$ cat src/rtl/memory_access_stage.sv
// RV32I memory-access stage: data-cache handshake, load formatting
// and the MA/WB pipeline register (also the EX forwarding source).
package rv32i_pkg;

  typedef enum logic [6:0] {
    op_lui   = 7'b0110111,
    op_auipc = 7'b0010111,
    op_jal   = 7'b1101111,
    op_jalr  = 7'b1100111,
    op_br    = 7'b1100011,
    op_load  = 7'b0000011,
    op_store = 7'b0100011,
    op_imm   = 7'b0010011,
    op_reg   = 7'b0110011,
    op_csr   = 7'b1110011
  } rv32i_opcode;

  typedef struct packed {
    rv32i_opcode opcode;
    logic [2:0]  aluop;
    logic        load_regfile;
    logic [4:0]  rd;
  } rv32i_control_word;

endpackage

module memory_access_stage
  import rv32i_pkg::*;
#(
  parameter int STALL_CNT_W = 16
) (
  input  logic                   clk,
  input  logic                   rst,
  input  rv32i_control_word      ctrl_word_in,
  input  logic [31:0]            instruction_in,
  input  logic [31:0]            PC_in,
  input  logic [31:0]            alu_out_in,
  input  logic [31:0]            rs2_in,
  input  logic [3:0]             mem_byte_enable_in,
  input  logic                   br_en_in,
  input  logic                   IF_stall,
  output logic                   data_read,
  output logic                   data_write,
  output logic [31:0]            data_addr,
  output logic [31:0]            data_wdata,
  output logic [3:0]             data_mbe,
  input  logic [31:0]            data_rdata,
  input  logic                   data_resp,
  output logic                   MA_stall,
  output rv32i_control_word      ctrl_word_out,
  output logic [31:0]            instruction_out,
  output logic [31:0]            PC_out,
  output logic [31:0]            wb_data_out,
  output logic                   br_en_out,
  output logic [STALL_CNT_W-1:0] stall_cycles
);

  typedef enum logic {REQ, HOLD} state_t;

  state_t      state, state_nx;
  logic [31:0] hold_rdata;
  logic        is_load, is_store, mem_op;
  logic        latch_hold;
  logic [31:0] rdata, sh, ld_data, wb_data;
  logic [2:0]  funct3;
  logic        advance;

  assign is_load  = ctrl_word_in.opcode == op_load;
  assign is_store = ctrl_word_in.opcode == op_store;
  assign mem_op   = is_load || is_store;
  assign funct3   = instruction_in[14:12];

  assign data_addr  = {alu_out_in[31:2], 2'b00};
  assign data_wdata = rs2_in << {alu_out_in[1:0], 3'b000};

  always_comb begin
    state_nx   = state;
    data_read  = 1'b0;
    data_write = 1'b0;
    data_mbe   = 4'b0000;
    MA_stall   = 1'b0;
    latch_hold = 1'b0;
    unique case (state)
      REQ: begin
        data_read  = is_load;
        data_write = is_store;
        data_mbe   = is_store ? mem_byte_enable_in : 4'b0000;
        MA_stall   = mem_op && !data_resp;
        if (mem_op && data_resp && IF_stall) begin
          latch_hold = 1'b1;
          state_nx   = HOLD;
        end
      end
      HOLD: begin
        if (!IF_stall) state_nx = REQ;
      end
      default: state_nx = REQ;
    endcase
    // Nothing reaches the cache while the stage is held in reset.
    if (!rst) begin
      data_read  = 1'b0;
      data_write = 1'b0;
      data_mbe   = 4'b0000;
      MA_stall   = 1'b0;
    end
  end

  assign rdata = (state == HOLD) ? hold_rdata : data_rdata;
  assign sh    = rdata >> {alu_out_in[1:0], 3'b000};

  always_comb begin
    ld_data = sh;
    case (funct3)
      3'b000:  ld_data = {{24{sh[7]}}, sh[7:0]};
      3'b001:  ld_data = {{16{sh[15]}}, sh[15:0]};
      3'b100:  ld_data = {24'd0, sh[7:0]};
      3'b101:  ld_data = {16'd0, sh[15:0]};
      default: ld_data = sh;
    endcase
  end

  assign wb_data = is_load ? ld_data : alu_out_in;
  assign advance = !MA_stall && !IF_stall;

  always_ff @(posedge clk or negedge rst) begin
    if (!rst) begin
      state      <= REQ;
      hold_rdata <= '0;
    end else begin
      state <= state_nx;
      if (latch_hold) hold_rdata <= data_rdata;
    end
  end

  always_ff @(posedge clk or negedge rst) begin
    if (!rst) begin
      ctrl_word_out   <= '0;
      instruction_out <= '0;
      PC_out          <= '0;
      wb_data_out     <= '0;
      br_en_out       <= 1'b0;
    end else if (advance) begin
      ctrl_word_out   <= ctrl_word_in;
      instruction_out <= instruction_in;
      PC_out          <= PC_in;
      wb_data_out     <= wb_data;
      br_en_out       <= br_en_in;
    end
  end

  always_ff @(posedge clk or negedge rst) begin
    if (!rst) begin
      stall_cycles <= '0;
    end else if (MA_stall && stall_cycles != '1) begin
      stall_cycles <= stall_cycles + STALL_CNT_W'(1);
    end
  end

endmodule

$ cat config.mk
export PLATFORM = asap7
export DESIGN_NAME = memory_access_stage
export DESIGN_NICKNAME = d
export VERILOG_FILES = /design/src/rtl/memory_access_stage.sv
export SDC_FILE = /design/constraint.sdc
export NUM_CORES = 1
export LEC_CHECK = 0
export BUFFER_PORTS_ARGS = -buffer_cell BUFx3_ASAP7_75t_R
export CORE_MARGIN = 1
export CORE_UTILIZATION = 45
export CORNER = BC
export CTS_BUF_LIST = BUFx8_ASAP7_75t_R
export DETAILED_ROUTE_END_ITERATION = 6
export GPL_ROUTABILITY_DRIVEN = 0
export PLACE_DENSITY = 0.74
export SYNTH_ARGS = -nofsm -noshare
export SYNTH_HDL_FRONTEND = slang
export SYNTH_SLANG_ARGS = --single-unit
export TNS_END_PERCENT = 50
$ cat constraint.sdc
# times in ps, capacitances in fF
create_clock -name clk -period 490 [get_ports clk]
set_input_delay 24.5 -clock clk [delete_from_list [all_inputs] [get_ports clk]]
set_output_delay 24.5 -clock clk [all_outputs]
set_load 1 [all_outputs]
$ cat asap7_excerpts/config.mk
# From asap7/config.mk (excerpt)
# A value set with ?= is a default, which the design's own settings replace.
export DONT_USE_CELLS          = *x1p*_ASAP7* *xp*_ASAP7*
export DONT_USE_CELLS          += SDF* ICG*
export PLACE_DENSITY ?= 0.60
export MIN_ROUTING_LAYER       ?= M2
export MIN_CLK_ROUTING_LAYER   ?= M4
export MAX_ROUTING_LAYER       ?= M7
$ cat asap7_excerpts/tech.lef
# From asap7/lef/asap7_tech_1x_201209.lef (excerpt)
LAYER M2
  TYPE ROUTING ;
  DIRECTION HORIZONTAL ;
  WIDTH 0.018 ;
  PITCH 0.045 0.036 ;
END M2
LAYER M3
  TYPE ROUTING ;
  DIRECTION VERTICAL ;
  PITCH 0.036 ;
  WIDTH 0.018 ;
END M3
LAYER M4
  TYPE ROUTING ;
  DIRECTION HORIZONTAL ;
  PITCH 0.048 ;
  WIDTH 0.024 ;
END M4
LAYER M5
  TYPE ROUTING ;
  DIRECTION VERTICAL ;
  PITCH 0.048 ;
  WIDTH 0.024 ;
END M5
LAYER M6
  TYPE ROUTING ;
  DIRECTION HORIZONTAL ;
  PITCH 0.064 ;
  WIDTH 0.032 ;
END M6
LAYER M7
  TYPE ROUTING ;
  DIRECTION VERTICAL ;
  PITCH 0.064 ;
  WIDTH 0.032 ;
  TYPE ROUTING ;
  DIRECTION VERTICAL ;
END M7
# From asap7/lef/asap7sc7p5t_28_R_1x_220121a.lef (excerpt)
SITE asap7sc7p5t
  CLASS CORE ;
  SIZE 0.054 BY 0.270 ;
END asap7sc7p5t
$ cat asap7_excerpts/setRC.tcl
# From asap7/setRC.tcl (excerpt)
# Resistance in kohm and capacitance in fF, per um of wire. Final timing uses extracted values instead.
set_layer_rc -layer M2 -resistance 4.62311E-02 -capacitance 1.84542E-01
set_layer_rc -layer M3 -resistance 3.63251E-02 -capacitance 1.53955E-01
set_layer_rc -layer M4 -resistance 2.03083E-02 -capacitance 1.89434E-01
set_layer_rc -layer M5 -resistance 1.93005E-02 -capacitance 1.71593E-01
set_layer_rc -layer M6 -resistance 1.18619E-02 -capacitance 1.76146E-01
set_layer_rc -layer M7 -resistance 1.25311E-02 -capacitance 1.47030E-01
set_wire_rc -signal -resistance 3.23151E-02 -capacitance 1.73323E-01
set_wire_rc -clock -resistance 5.13971E-02 -capacitance 1.44549E-01
$ cat asap7_excerpts/cells.lib
/* Excerpt of the cell library that the flow read, with its values unchanged. Cells: for some kinds
   of gate, the type with the most instances after synthesis of run 1. It also covers part of the
   worst setup path after synthesis of run 1. Some of that path's arcs have their delay table, with
   only the index points near the path's slews and loads. Further tables are examples, with their
   first few index points only. All files have the units and conditions of the first. Everything
   else is left out. */
/* asap7/lib/NLDM/asap7sc7p5t_AO_RVT_FF_nldm_211120.lib.gz */
library (asap7sc7p5t_AO_RVT_FF_nldm_211120) {
  delay_model : table_lookup;
  capacitive_load_unit (1,ff);
  leakage_power_unit : "1pW";
  time_unit : "1ps";
  voltage_unit : "1V";
  nom_temperature : 0;
  nom_voltage : 0.77;
  operating_conditions (PVT_0P77V_0C) {
    process : 1;
    temperature : 0;
    voltage : 0.77;
  }
  power_lut_template (power_template_7x7_x1) {
    variable_1 : input_transition_time;
    variable_2 : total_output_net_capacitance;
  }
  cell (AO21x1_ASAP7_75t_R) {
    area : 0.08748;
    leakage_power () {
      value : 82.0151;
    }
    pin (Y) {
      direction : output;
      function : "(A1 * A2) + (B)";
      max_capacitance : 46.08;
      internal_power () {
        related_pin : "B";
        when : "(!A1 * !A2)";
        rise_power (power_template_7x7_x1) {
          index_1 ("5, 10");
          index_2 ("0.72, 1.44");
          values ( \
            "0.124563, 0.130423", \
            "0.118582, 0.123404" \
          );
        }
      }
    }
    pin (A1) {
      direction : input;
      capacitance : 0.620008;
    }
    pin (A2) {
      direction : input;
      capacitance : 0.634173;
    }
    pin (B) {
      direction : input;
      capacitance : 0.634463;
    }
  }
}
/* asap7/lib/NLDM/asap7sc7p5t_INVBUF_RVT_FF_nldm_220122.lib.gz */
library (asap7sc7p5t_INVBUF_RVT_FF_nldm_211120) {
  lu_table_template (delay_template_7x7_x1) {
    variable_1 : input_net_transition;
    variable_2 : total_output_net_capacitance;
  }
  cell (BUFx6f_ASAP7_75t_R) {
    area : 0.1458;
    pin (Y) {
      direction : output;
      function : "A";
      max_capacitance : 184.32;
      timing () {
        related_pin : "A";
        timing_sense : positive_unate;
        timing_type : combinational;
        cell_rise (delay_template_7x7_x1) {
          index_1 ("10, 20");
          index_2 ("5.76, 11.52");
          values ( \
            "14.4453, 17.3573", \
            "17.0001, 19.9247" \
          );
        }
      }
    }
    pin (A) {
      direction : input;
      capacitance : 1.33316;
    }
  }
  cell (INVx1_ASAP7_75t_R) {
    area : 0.04374;
    leakage_power () {
      value : 32.6162;
    }
    pin (Y) {
      direction : output;
      function : "!A";
      max_capacitance : 46.08;
    }
    pin (A) {
      direction : input;
      capacitance : 0.683716;
    }
  }
}
/* asap7/lib/NLDM/asap7sc7p5t_SIMPLE_RVT_FF_nldm_211120.lib.gz */
library (asap7sc7p5t_SIMPLE_RVT_FF_nldm_250407) {
  lu_table_template (delay_template_7x7) {
    variable_1 : input_net_transition;
    variable_2 : total_output_net_capacitance;
  }
  cell (NAND2x1_ASAP7_75t_R) {
    area : 0.08748;
    pin (Y) {
      direction : output;
      function : "(!A) + (!B)";
      max_capacitance : 46.08;
      timing () {
        related_pin : "B";
        timing_sense : negative_unate;
        timing_type : combinational;
        cell_rise (delay_template_7x7) {
          index_1 ("10, 20");
          index_2 ("1.44, 2.88, 5.76");
          values ( \
            "9.91639, 13.8902, 21.6295", \
            "12.84, 17.2648, 25.0184" \
          );
        }
      }
    }
    pin (A) {
      direction : input;
      capacitance : 1.07898;
    }
    pin (B) {
      direction : input;
      capacitance : 1.08055;
    }
  }
  cell (OR5x1_ASAP7_75t_R) {
    area : 0.11664;
    pin (Y) {
      direction : output;
      function : "(A) + (B) + (C) + (D) + (E)";
      max_capacitance : 46.08;
      timing () {
        related_pin : "D";
        timing_sense : positive_unate;
        timing_type : combinational;
        cell_fall (delay_template_7x7) {
          index_1 ("20, 40");
          index_2 ("0.72, 1.44");
          values ( \
            "33.6021, 36.7786", \
            "36.3921, 39.5975" \
          );
        }
      }
    }
    pin (A) {
      direction : input;
      capacitance : 0.56734;
    }
    pin (B) {
      direction : input;
      capacitance : 0.522478;
    }
    pin (C) {
      direction : input;
      capacitance : 0.520474;
    }
    pin (D) {
      direction : input;
      capacitance : 0.52088;
    }
    pin (E) {
      direction : input;
      capacitance : 0.561649;
    }
  }
  cell (XNOR2x2_ASAP7_75t_R) {
    area : 0.16038;
    pin (Y) {
      direction : output;
      function : "(A * B) + (!A * !B)";
      max_capacitance : 92.16;
      timing () {
        related_pin : "B";
        timing_sense : non_unate;
        timing_type : combinational;
        cell_rise (delay_template_7x7) {
          index_1 ("5, 10");
          index_2 ("1.44, 2.88, 5.76");
          values ( \
            "20.2804, 22.5535, 26.6155", \
            "21.748, 24.0141, 28.081" \
          );
        }
      }
    }
    pin (A) {
      direction : input;
      capacitance : 1.08224;
    }
    pin (B) {
      direction : input;
      capacitance : 1.01434;
    }
  }
}
/* asap7/lib/NLDM/asap7sc7p5t_SEQ_RVT_FF_nldm_220123.lib */
library (asap7sc7p5t_SEQ_RVT_FF_nldm_220123) {
  lu_table_template (delay_template_7x7) {
    variable_1 : input_net_transition;
    variable_2 : total_output_net_capacitance;
  }
  power_lut_template (passive_power_template_7x1) {
    variable_1 : input_transition_time;
  }
  cell (DFFASRHQNx1_ASAP7_75t_R) {
    area : 0.37908;
    leakage_power () {
      value : 190.671;
    }
    pin (QN) {
      direction : output;
      function : "IQN";
      max_capacitance : 46.08;
      timing () {
        related_pin : "CLK";
        timing_sense : non_unate;
        timing_type : rising_edge;
        cell_fall (delay_template_7x7) {
          index_1 ("5, 10, 20");
          index_2 ("1.44, 2.88, 5.76, 11.52");
          values ( \
            "40.4407, 46.7566, 56.3899, 71.9257", \
            "41.9779, 48.2945, 57.9249, 73.4601", \
            "44.7739, 51.0991, 60.73, 76.2625" \
          );
        }
      }
    }
    pin (CLK) {
      direction : input;
      capacitance : 0.503152;
      internal_power () {
        when : "(!D * !RESETN * !SETN * !QN)";
        rise_power (passive_power_template_7x1) {
          index_1 ("5, 10");
          values ( \
            "0.3345, 0.32966" \
          );
        }
      }
    }
    pin (D) {
      direction : input;
      capacitance : 0.623429;
    }
    pin (RESETN) {
      direction : input;
      capacitance : 0.802909;
    }
    pin (SETN) {
      direction : input;
      capacitance : 1.16446;
    }
    ff (IQN,IQNN) {
      clear : "!SETN";
      clocked_on : "CLK";
      next_state : "!D";
      preset : "!RESETN";
    }
  }
}
# The excerpt's cells in the synthesized netlist of run 1

Cells by type:

| library cell                  | number | total area (µm²) |
|---|---|---|
| AO21x1                        | 181    | 15.834 |
| DFFASRHQNx1                   | 162    | 61.411 |
| INVx1                         | 152    | 6.648 |
| NAND2x1                       | 59     | 5.161 |
| OR5x1                         | 8      | 0.933 |
| XNOR2x2                       | 6      | 0.962 |
| BUFx6f                        | 1      | 0.146 |
| types not in the excerpt (26) | 509    | 47.808 |
| all cells                     | 1,078  | 138.904 |

# Worst setup path after synthesis of run 1, arc by arc

No wires, ideal clock.

Path kind: register -> register
Launch clock arrival: 0.0 ps

Arc by arc:

| library cell | pins    | edges      | slew at the input (ps) | fanout | load capacitance (fF) | arc delay (ps) |
|---|---|---|---|---|---|---|
| DFFASRHQNx1  | CLK->QN | rise->fall | 0.0                    | 5      | 3.90                  | 48.6 |
| OR4x1        | B->Y    | fall->fall | 31.7                   | 5      | 3.57                  | 38.7 |
| OR5x1        | E->Y    | fall->fall | 24.3                   | 6      | 3.99                  | 45.9 |
| OR5x1        | D->Y    | fall->fall | 28.1                   | 1      | 1.08                  | 36.3 |
| NAND2x1      | B->Y    | fall->rise | 13.6                   | 2      | 1.88                  | 12.2 |
| BUFx6f       | A->Y    | rise->rise | 16.6                   | 10     | 8.02                  | 17.3 |
| OR4x1        | D->Y    | rise->rise | 11.6                   | 1      | 1.01                  | 14.0 |
| XNOR2x2      | B->Y    | rise->rise | 9.2                    | 1      | 0.62                  | 20.2 |

Data arrival time: 233.3 ps
Data required time: 475.3 ps
Slack: 242.0 ps

==> run_results.csv, run 1 <==
group,metric,value,unit
outcome,run_status,"complete, no violations",
worst_setup_path,critPathBufInv,2,
place,numPortBuffers,382,
pwr,p_per_area,6430,mW/mm^2
worst_setup_path,path_delay_family,"simple AND/OR/NAND/NOR gates",
synthesis,avgSynthCellArea,0.129,sq um
routing,initialDrtViolationCount,372,
clock_tree,clkTransAtPathRegs,16,ps
sta,finClkSkew,4.59,ps
synthesis,synth_top_area_share,44.2,%
pwr,p_leak,106,nW
sta,worst_pin_slew,228,ps
clock_tree,cts_resized,0,
worst_setup_path,critical_path_required,524,ps
sta,hold_violations,0,
finish,synthToLayoutAreaGrowth,38.8,%
run,cap_violations,0,
clock_tree,cts_max_level,4,
synthesis,ys_ff_latch,162,
routing,ant_nets,0,
synthesis,yosys-top-cells-area,"DFFASRHQNx1, AO21x1, AND2x2",
grt,grt_pass1_vias,11400,
worst_setup_path,cp.arrival,395,ps
finish,final_area,193,sq um
grt,grt.total_usage,12.7,%
worst_hold_path,worstHoldPathType,"primary input to flop",
synthesis,async_reset_ff_share,100,%
routing,wl_per_cell,2.24,um
worst_setup_path,crit_chain,"INVx1, OR4x1, OR5x2, BUFx6f, NAND2x1, OA21x2",
worst_setup_path,crit_slowest_cell,"OR5x2",
synthesis,synthCells,1078,
sta,drv_slew,0,
clock_tree,clock-sinks,162,
sta,period_share,73.9,%
die,fp.dieH,19.6,um
worst_setup_path,endpoint_kind,"flop",
worst_setup_path,reg2regPathDepth,6,
synthesis,synth_seq_area_share,44.2,%
sta,rsz0062_at_grt,"no",
finish,drive_gt1_share,45.7,%
worst_setup_path,startpoint_type,"flop",
routing,viasPerCell,6.95,
clock_tree,cts_tree,"done",
synthesis,synth_top_area_cell,"DFFASRHQNx1",
die,initial_core_util,45.9,%
clock_tree,hold_buffers,142,
sta,finalSetupViolCount,0,
die,ios,385,
worst_setup_path,cp.depth,6,
finish,antenna_cells,0,
pwr,irDropWorstVdd,0.00234,V
die,fp.dieW,19.6,um
sta,hold_slack,2.62,ps
worst_setup_path,slowest_delay,79,ps
sta,finalSetupTns,0,ps
grt,overflow,0,
synthesis,syn-cell-area,139,sq um
synthesis,ys.flop_type,"DFFASRHQNx1",
grt,grt_max_degree,91,
clock_tree,cts_buffers,17,
die,dieArea,383,sq um
grt,grt_pass1_wl,6170,um
place,dp_hpwl,3000,um
die,row_count,64,
synthesis,yosysUniqueCellTypes,33,
routing,m3_length,1840,um
routing,m2_length,1430,um
finish,fin_nets,1867,
routing,routed_wl,4080,um
clock_tree,clk_root_buffer_cell,"BUFx8",
routing,drc,0,
clock_tree,clk_latency,50,ps
place,placed_cell_area,176,sq um
die,core_area,302,sq um
routing,route.m4.wl,537,um
clock_tree,cts_setup_buffers,0,
sta,fin_crit,362,ps
routing,highest_layer,"M5",
clock_tree,cts_buffer_depth,2,
sta,slew_headroom,28.8,%
finish,fin_util,63.7,%
routing,vias,12700,
routing,first_pass_iters,4,
worst_setup_path,cp_max_fo,34,
sta,fmax,2.76,GHz
worst_setup_path,path_class,"flop to flop",
worst_hold_path,hold_depth,4,
synthesis,ys_warn_count,1,
[routing by layer]
| metal | track usage (%) | vias up |
|---|---|---|
| M1 | - | 4582 |
| M2 | 30.1 | 6703 |
| M3 | 24.0 | 1129 |
| M4 | 3.58 | 258 |
| M5 | 4.80 | 0 |
| M6 | 0 | 0 |
| M7 | 0 | - |
[power breakdown]
group	switching, mW	leakage, nW	internal (mW)	total [mW]
clock network	0.227	3.95	0.184	0.411
logic	0.158	83.0	0.201	0.360
registers	0.0200	19.3	0.448	0.468
total	0.405	106	0.834	1.24
[sequential cells by signal, summed over array words and instances, names as in the netlist]
register         flops
br_en_out            1
hold_rdata          32
wb_data_out         32
state                1
ctrl_word_out       16
PC_out              32
stall_cycles        16
instruction_out     32
[layout make-up]
class	count	area, sq um
Multi-Input combinational cell	649	62.5
Fill cell	1615	110
Timing Repair Buffer	535	44.9
Tie cell	164	7.17
Clock buffer	17	2.97
Tap cell	128	3.73
Sequential cell	162	61.4
Clock inverter	15	3.32
Inverter	153	6.74
[placed cells by master, fill, tap and decap left out, types with 2 or more instances in the layout]
cell and instances:
XNOR2x1 3, AO22x1 15, CKINVDCx6p67 5, AOI21x1 7, OR3x1 26, OAI22x1 8
XNOR2x2 6, NOR3x1 2, AND2x2 91, AND3x1 85, BUFx3 388, AO21x1 181
OR4x1 8, DFFASRHQNx1 162, OA22x2 5, BUFx6f 3, INVx1 152, CKINVDCx5p33 2
OA211x2 47, OA21x2 44, OR5x1 7, INVx5 5, BUFx2 144, OR2x2 8
TIEHIx1 162, OAI21x1 12, BUFx8 17, TIELOx1 2, NAND2x1 58, INVx2 2
NOR2x1 27
[cell families (layout without fill, tap and decap cells)]
logic type / after synthesis / in the layout / share of synthesized area (%)
AO/OA/AOI/OAI: 324 / 324 / 23.6
AND/OR/NAND/NOR: 316 / 316 / 20.3
buffers and inverters: 265 / 720 / 10.8
flip-flops: 162 / 162 / 44.2
XOR/XNOR: 9 / 9 / 1.07
other: 2 / 164 / 0.0630
[per-stage QoR]
step                      setup WS, ps  std cells  power (mW)
after floorplan                    242       1240       0.662
after global placement             141       1647       0.808
after detailed placement           138       1647       0.809
after CTS                          134       1821        1.24
after global routing               117       1823        1.27
final                              128       1823        1.24
[worst paths after layout]
| path | startpoint | endpoint | slack (ps) |
|---|---|---|---|
| setup / recovery | state$_DFF_PN0_ | hold_rdata[28]$_DFFE_PN0P_ | 128 |
| hold / removal | alu_out_in[9] | wb_data_out[9]$_DFFE_PN0P_ | 3 |
| setup reg to reg | state$_DFF_PN0_ | hold_rdata[28]$_DFFE_PN0P_ | 128 |
| hold reg to reg | wb_data_out[15]$_DFFE_PN0P_ | wb_data_out[15]$_DFFE_PN0P_ | 39 |
| max in group asynchronous | rst | ctrl_word_out[13]$_DFFE_PN0P_ | 325 |
| min in group asynchronous | rst | ctrl_word_out[8]$_DFFE_PN0P_ | 8 |
[synthesized netlist by cell type, drive strengths merged (2+ instances only)]
| master | n |
|---|---|
| OR3 | 27 |
| AO21 | 181 |
| OR4 | 8 |
| INV | 153 |
| OR5 | 8 |
| AND3 | 85 |
| OA21 | 44 |
| BUF | 112 |
| AND2 | 91 |
| OR2 | 8 |
| AOI21 | 7 |
| OA22 | 5 |
| NOR3 | 2 |
| NAND2 | 59 |
| DFFASRHQN | 162 |
| OAI21 | 12 |
| OA211 | 47 |
| XNOR2 | 9 |
| OAI22 | 8 |
| AO22 | 15 |
| NOR2 | 27 |
[worst register-to-register path, stage delays in order (launching register included)]
cell and delay, ps:
DFFASRHQNx1 68, INVx1 65, OR4x1 43, OR5x2 79, BUFx6f 62, NAND2x1 16, OA21x2 17
Note: power is estimated with default switching activity, not from simulation.
==> run 2, diff against run 1 <==
Settings changed: ABC_AREA set to 1.
Clock period 490 ps to 366 ps, I/O delays scaled along.
==> run_results.csv, run 2 <==
group,metric,value,unit
place,post-place-ws,77.8,ps
finish,synthToLayoutAreaGrowth,42.0,%
pwr,p_sw,0.554,mW
outcome,run_status,"complete, no violations",
sta,fin_crit,305,ps
synthesis,yosys-top-cells-area,"DFFASRHQNx1, AND2x2, NAND2x1",
pwr,seqPwrFrac,36.3,%
worst_setup_path,endpoint_kind,"flop",
routing,m2_length,1460,um
die,initial_core_util,45.4,%
synthesis,ys_warn_count,1,
clock_tree,cts_buffers,17,
die,fp.dieW,20.2,um
synthesis,synth_top_area_cell,"DFFASRHQNx1",
finish,final_cell_mix,"BUFx3, BUFx2, DFFASRHQNx1, TIEHIx1, INVx1",
finish,multi_input_comb_area,73.2,sq um
sta,finalSetupViolCount,0,
pwr,sw_frac_of_total,32.6,%
pwr,p_leak,117,nW
synthesis,yosysUniqueCellTypes,31,
clock_tree,cts_max_level,4,
place,place_inst,1762,
pwr,power,1.70,mW
synthesis,yosys-top-cells-count,"DFFASRHQNx1, INVx1, AND2x2, NAND2x1, AO21x1",
clock_tree,cts_buffer_depth,2,
sta,rsz0062_at_grt,"no",
finish,drive_gt1_share,47.3,%
worst_setup_path,cp_max_fo,127,
finish,stdcell_count,2062,
routing,wl_per_cell,1.98,um
sta,finalSetupTns,0,ps
pwr,irDropWorstVdd,0.00527,V
finish,regArea,61.4,sq um
sta,period_share,83.2,%
place,dp_hpwl,2910,um
routing,vias,13000,
grt,overflow,0,
sta,finClkSkew,3.15,ps
sta,worst_slack,61.4,ps
synthesis,synth_seq_area_share,41.1,%
clock_tree,clkTransAtPathRegs,14,ps
pwr,comb_power_share,32.3,%
worst_hold_path,worstHoldPathType,"primary input to async pin",
sta,hold_violations,0,
clock_tree,clock-sinks,162,
worst_setup_path,path_class,"flop to flop",
worst_setup_path,critical_path_required,410,ps
place,numPortBuffers,382,
clock_tree,clk_root_buffer_cell,"BUFx8",
finish,fin_nets,2101,
sta,hold_slack,2.60,ps
worst_setup_path,cp.arrival,348,ps
synthesis,ys_ff_latch,162,
grt,grt.total_usage,12.0,%
synthesis,synth_top_area_share,41.1,%
routing,route.m4.wl,525,um
finish,antenna_cells,0,
synthesis,avgSynthCellArea,0.128,sq um
die,fp.dieH,20.2,um
pwr,p_per_area,8010,mW/mm^2
grt,grt_pass1_vias,12200,
routing,first_pass_iters,4,
clock_tree,cts_resized,0,
routing,ant_nets,0,
synthesis,ys.flop_type,"DFFASRHQNx1",
worst_setup_path,startpoint_type,"flop",
pwr,p_int,1.15,mW
finish,layout_commonest_cell,"BUFx3",
sta,drv_slew,0,
die,ios,385,
routing,routed_wl,4080,um
finish,num-fill-cells,1695,
die,dieArea,409,sq um
synthesis,syn-cell-area,149,sq um
clock_tree,cts_tree,"done",
die,row_count,67,
die,core_area,329,sq um
grt,grt_max_degree,128,
run,cap_violations,0,
sta,worst_pin_slew,211,ps
sta,fmax,3.28,GHz
synthesis,synthCells,1170,
synthesis,async_reset_ff_share,100,%
routing,initialDrtViolationCount,279,
grt,grt_pass1_wl,6320,um
routing,m3_length,1880,um
routing,drc,0,
clock_tree,clk_latency,49,ps
routing,viasPerCell,6.32,
synthesis,synth_most_common_cell,"DFFASRHQNx1",
sta,slew_headroom,34.2,%
pwr,clkPwrFrac,31.4,%
[run 2: critical path, stage by stage, from the launching register on]
cell	delay, ps
DFFASRHQNx1	77
AND2x2	34
NAND3x2	20
OAI21x1	16
BUFx6f	35
AND2x2	45
AO21x1	17
[run 2: timing repair]
| item | in CTS | in global routing |
|---|---|---|
| setup endpoints to repair | 0 | 0 |
| hold endpoints to repair | 167 | 0 |
| setup buffers | 0 | 0 |
| hold buffers | 269 | 0 |
[run 2: power groups by stage]
stage	sequential [mW]	combinational [mW]	clock, mW
after global routing	0.619	0.572	0.560
after detailed placement	0.629	0.478	0
final	0.617	0.550	0.534
after CTS	0.617	0.545	0.541
after floorplan	0.626	0.285	0
after global placement	0.629	0.476	0
[run 2: area by class of cell]
cell class	instances	share of cell area (%)
sequential	162	28.9
tap	134	1.84
clock inverter	12	0.858
timing repair buffer	664	25.7
inverter	155	3.25
tie	164	3.38
multi-input combinational	752	34.5
clock buffer	19	1.57
[run 2: routing by layer]
layer,up-vias,track usage [%],share of wire (%)
M1,4952,-,-
M2,6838,28.4,36
M3,1007,22.9,46
M4,242,4.08,13
M5,0,3.69,5.1
M6,0,0,0
M7,-,0,0
[run 2: logic make-up (layout without fill, tap and decap cells)]
logic type | Yosys count | in the layout | synth area share (%)
AO/OA/AOI/OAI | 309 | 309 | 21.5
XOR/XNOR | 11 | 11 | 1.18
buffers and inverters | 254 | 850 | 9.89
flip-flops | 162 | 162 | 41.1
other | 2 | 164 | 0.0585
AND/OR/NAND/NOR | 432 | 432 | 26.3
[run 2: worst paths after layout]
path                       slack, ps                               to  depth (start not counted)                  startpoint
min                                3  instruction_out[14]$_DFFE_PN0P_                          3                         rst
max reg2reg                       61   instruction_out[9]$_DFFE_PN0P_                          6             state$_DFF_PN0_
min reg2reg                       40       wb_data_out[3]$_DFFE_PN0P_                          1  wb_data_out[3]$_DFFE_PN0P_
max in group asynchronous        305  instruction_out[15]$_DFFE_PN0P_                          3                         rst
min in group clk                   3            PC_out[7]$_DFFE_PN0P_                          4                    PC_in[7]
max                               61   instruction_out[9]$_DFFE_PN0P_                          6             state$_DFF_PN0_
[run 2: metrics by stage]
stage | utilization, % | area, sq um
after floorplan | - | 157
after global placement | 57.0 | 188
after detailed placement | 57.0 | 188
after CTS | 64.5 | 212
after global routing | 64.5 | 212
final | 64.5 | 212
==> run 3, diff against run 2 <==
Clock period 366 ps to 320 ps, I/O delays scaled along.
==> run_results.csv, run 3 (synthesized netlist as in run 2, its figures left out) <==
group,metric,value,unit
outcome,run_status,"complete, no violations",
pwr,irDropWorstVdd,0.00489,V
worst_setup_path,reg2reg_from,"state$_DFF_PN0_",
sta,worst_pin_slew,170,ps
sta,fin_crit,258,ps
worst_setup_path,rr_endpoint,"instruction_out[23]$_DFFE_PN0P_",
sta,finalSetupTns,0,ps
pwr,p_per_area,9120,mW/mm^2
grt,overflow,0,
place,numPortBuffers,382,
clock_tree,clkTransAtPathRegs,16,ps
worst_setup_path,endpoint_kind,"flop",
clock_tree,cts_setup_buffers,0,
routing,first_pass_iters,6,
grt,grt.total_usage,12.3,%
die,core_area,329,sq um
pwr,p_sw,0.658,mW
finish,final_cell_mix,"BUFx3, BUFx2, DFFASRHQNx1, TIEHIx1, INVx1",
pwr,clkPwrFrac,31.7,%
routing,viasPerCell,6.33,
worst_setup_path,reg2regPathDepth,7,
clock_tree,clk_latency,50,ps
pwr,sw_frac_of_total,33.4,%
worst_setup_path,r2r_setup_slack,62,ps
finish,final_area,216,sq um
routing,drc,0,
routing,routed_wl,4210,um
clock_tree,clock-sinks,162,
place,placed_cell_area,189,sq um
routing,wl_per_cell,2.01,um
clock_tree,hold_buffers,289,
die,ios,385,
sta,hold_violations,0,
place,post-place-ws,73.7,ps
grt,grt_max_degree,99,
grt,grt_pass1_wl,6460,um
sta,rsz0062_at_grt,"no",
worst_hold_path,hold_path.startpoint,"PC_in[10]",
pwr,p_leak,119,nW
worst_setup_path,critical_path_required,355,ps
sta,fmax,3.87,GHz
die,row_count,67,
worst_setup_path,cp.arrival,294,ps
grt,grt_pass1_vias,12400,
routing,ant_nets,0,
pwr,comb_power_share,32.5,%
die,fp.dieW,20.2,um
routing,vias,13300,
worst_hold_path,worstHoldPathType,"primary input to flop",
die,initial_core_util,45.4,%
clock_tree,cts_tree,"done",
worst_hold_path,min_to,"PC_out[10]$_DFFE_PN0P_",
clock_tree,clk_root_buffer_cell,"BUFx8",
place,dp_hpwl,3010,um
finish,fin_nets,2138,
finish,drive_gt1_share,48.3,%
sta,slew_headroom,46.9,%
clock_tree,cts_max_level,4,
sta,finClkSkew,4.50,ps
pwr,power,1.97,mW
finish,synthToLayoutAreaGrowth,44.5,%
sta,worst_slack,61.6,ps
clock_tree,cts_resized,0,
clock_tree,cts_buffers,17,
finish,fin_util,65.6,%
sta,finalSetupViolCount,0,
finish,layout_commonest_cell,"BUFx3",
clock_tree,cts_buffer_depth,2,
worst_setup_path,path_class,"flop to flop",
die,fp.dieH,20.2,um
pwr,seqPwrFrac,35.8,%
worst_setup_path,cp_max_fo,69,
sta,drv_slew,0,
worst_setup_path,startpoint_type,"flop",
sta,period_share,80.8,%
routing,initialDrtViolationCount,288,
die,dieArea,409,sq um
finish,antenna_cells,0,
pwr,p_int,1.31,mW
run,cap_violations,0,
worst_hold_path,hold_depth,4,
## run 3: cell count changes in the layout (fill, tap and decap cells not counted)
| cell | delta |
|---|---|
| INVx5 | -3 |
| BUFx3 | +11 |
| BUFx6f | +2 |
| BUFx8 | -1 |
| CKINVDCx6p67 | +2 |
| INVx4 | +1 |
| CKINVDCx8 | +1 |
| INVx1 | +1 |
| BUFx2 | +24 |
## run 3: critical path: stages, from the launching register on
cell and delay (ps):
DFFASRHQNx1 51, AND2x2 24, NAND3x2 19, OAI21x1 38, INVx2 18, BUFx6f 32
AO21x1 24, BUFx2 14
## run 3: cell type report
| class | count | area (sq um) |
|---|---|---|
| fillers | 1675 | 113 |
| multi-input cells | 752 | 73.2 |
| flip-flops and latches | 162 | 61.4 |
| repair buffers | 701 | 57.5 |
| tie cells | 164 | 7.17 |
| inverters | 155 | 6.90 |
| well taps | 134 | 3.91 |
| clock buffers | 18 | 3.15 |
| clock inverters | 14 | 2.67 |
## run 3: worst max path at each step
stage	startpoint	to	depth (start not counted)
finish	state$_DFF_PN0_	instruction_out[23]$_DFFE_PN0P_	7
detailed placement	alu_out_in[0]	wb_data_out[8]$_DFFE_PN0P_	8
CTS	state$_DFF_PN0_	wb_data_out[15]$_DFFE_PN0P_	8
global route	state$_DFF_PN0_	instruction_out[23]$_DFFE_PN0P_	7
global placement	alu_out_in[0]	wb_data_out[12]$_DFFE_PN0P_	8
floorplan	state$_DFF_PN0_	wb_data_out[10]$_DFFE_PN0P_	9
## run 3: power groups by stage
stage / registers (mW) / clock network (mW) / logic [mW]
global route: 0.708 / 0.649 / 0.668
detailed placement: 0.720 / 0 / 0.551
global placement: 0.719 / 0 / 0.548
CTS: 0.705 / 0.630 / 0.636
finish: 0.705 / 0.623 / 0.641
floorplan: 0.716 / 0 / 0.326
## run 3: metrics by stage
stage / hold slack, ps / instances
after CTS: 0.00299 / 2096
after floorplan: -0.903 / 1332
after global placement: 20.0 / 1775
final: 1.57 / 2100
after global routing: 0.0460 / 2100
after detailed placement: 20.2 / 1775
## run 3: per-layer routing
metal / vias to the layer above / wire length, um / global-route usage [%]
M4: 237 / 519 / 3.79
M2: 7021 / 1480 / 28.7
M3: 995 / 1980 / 24.0
M7: - / 3 / 0
M6: 2 / 0 / 0
M1: 5027 / - / -
M5: 2 / 223 / 3.77
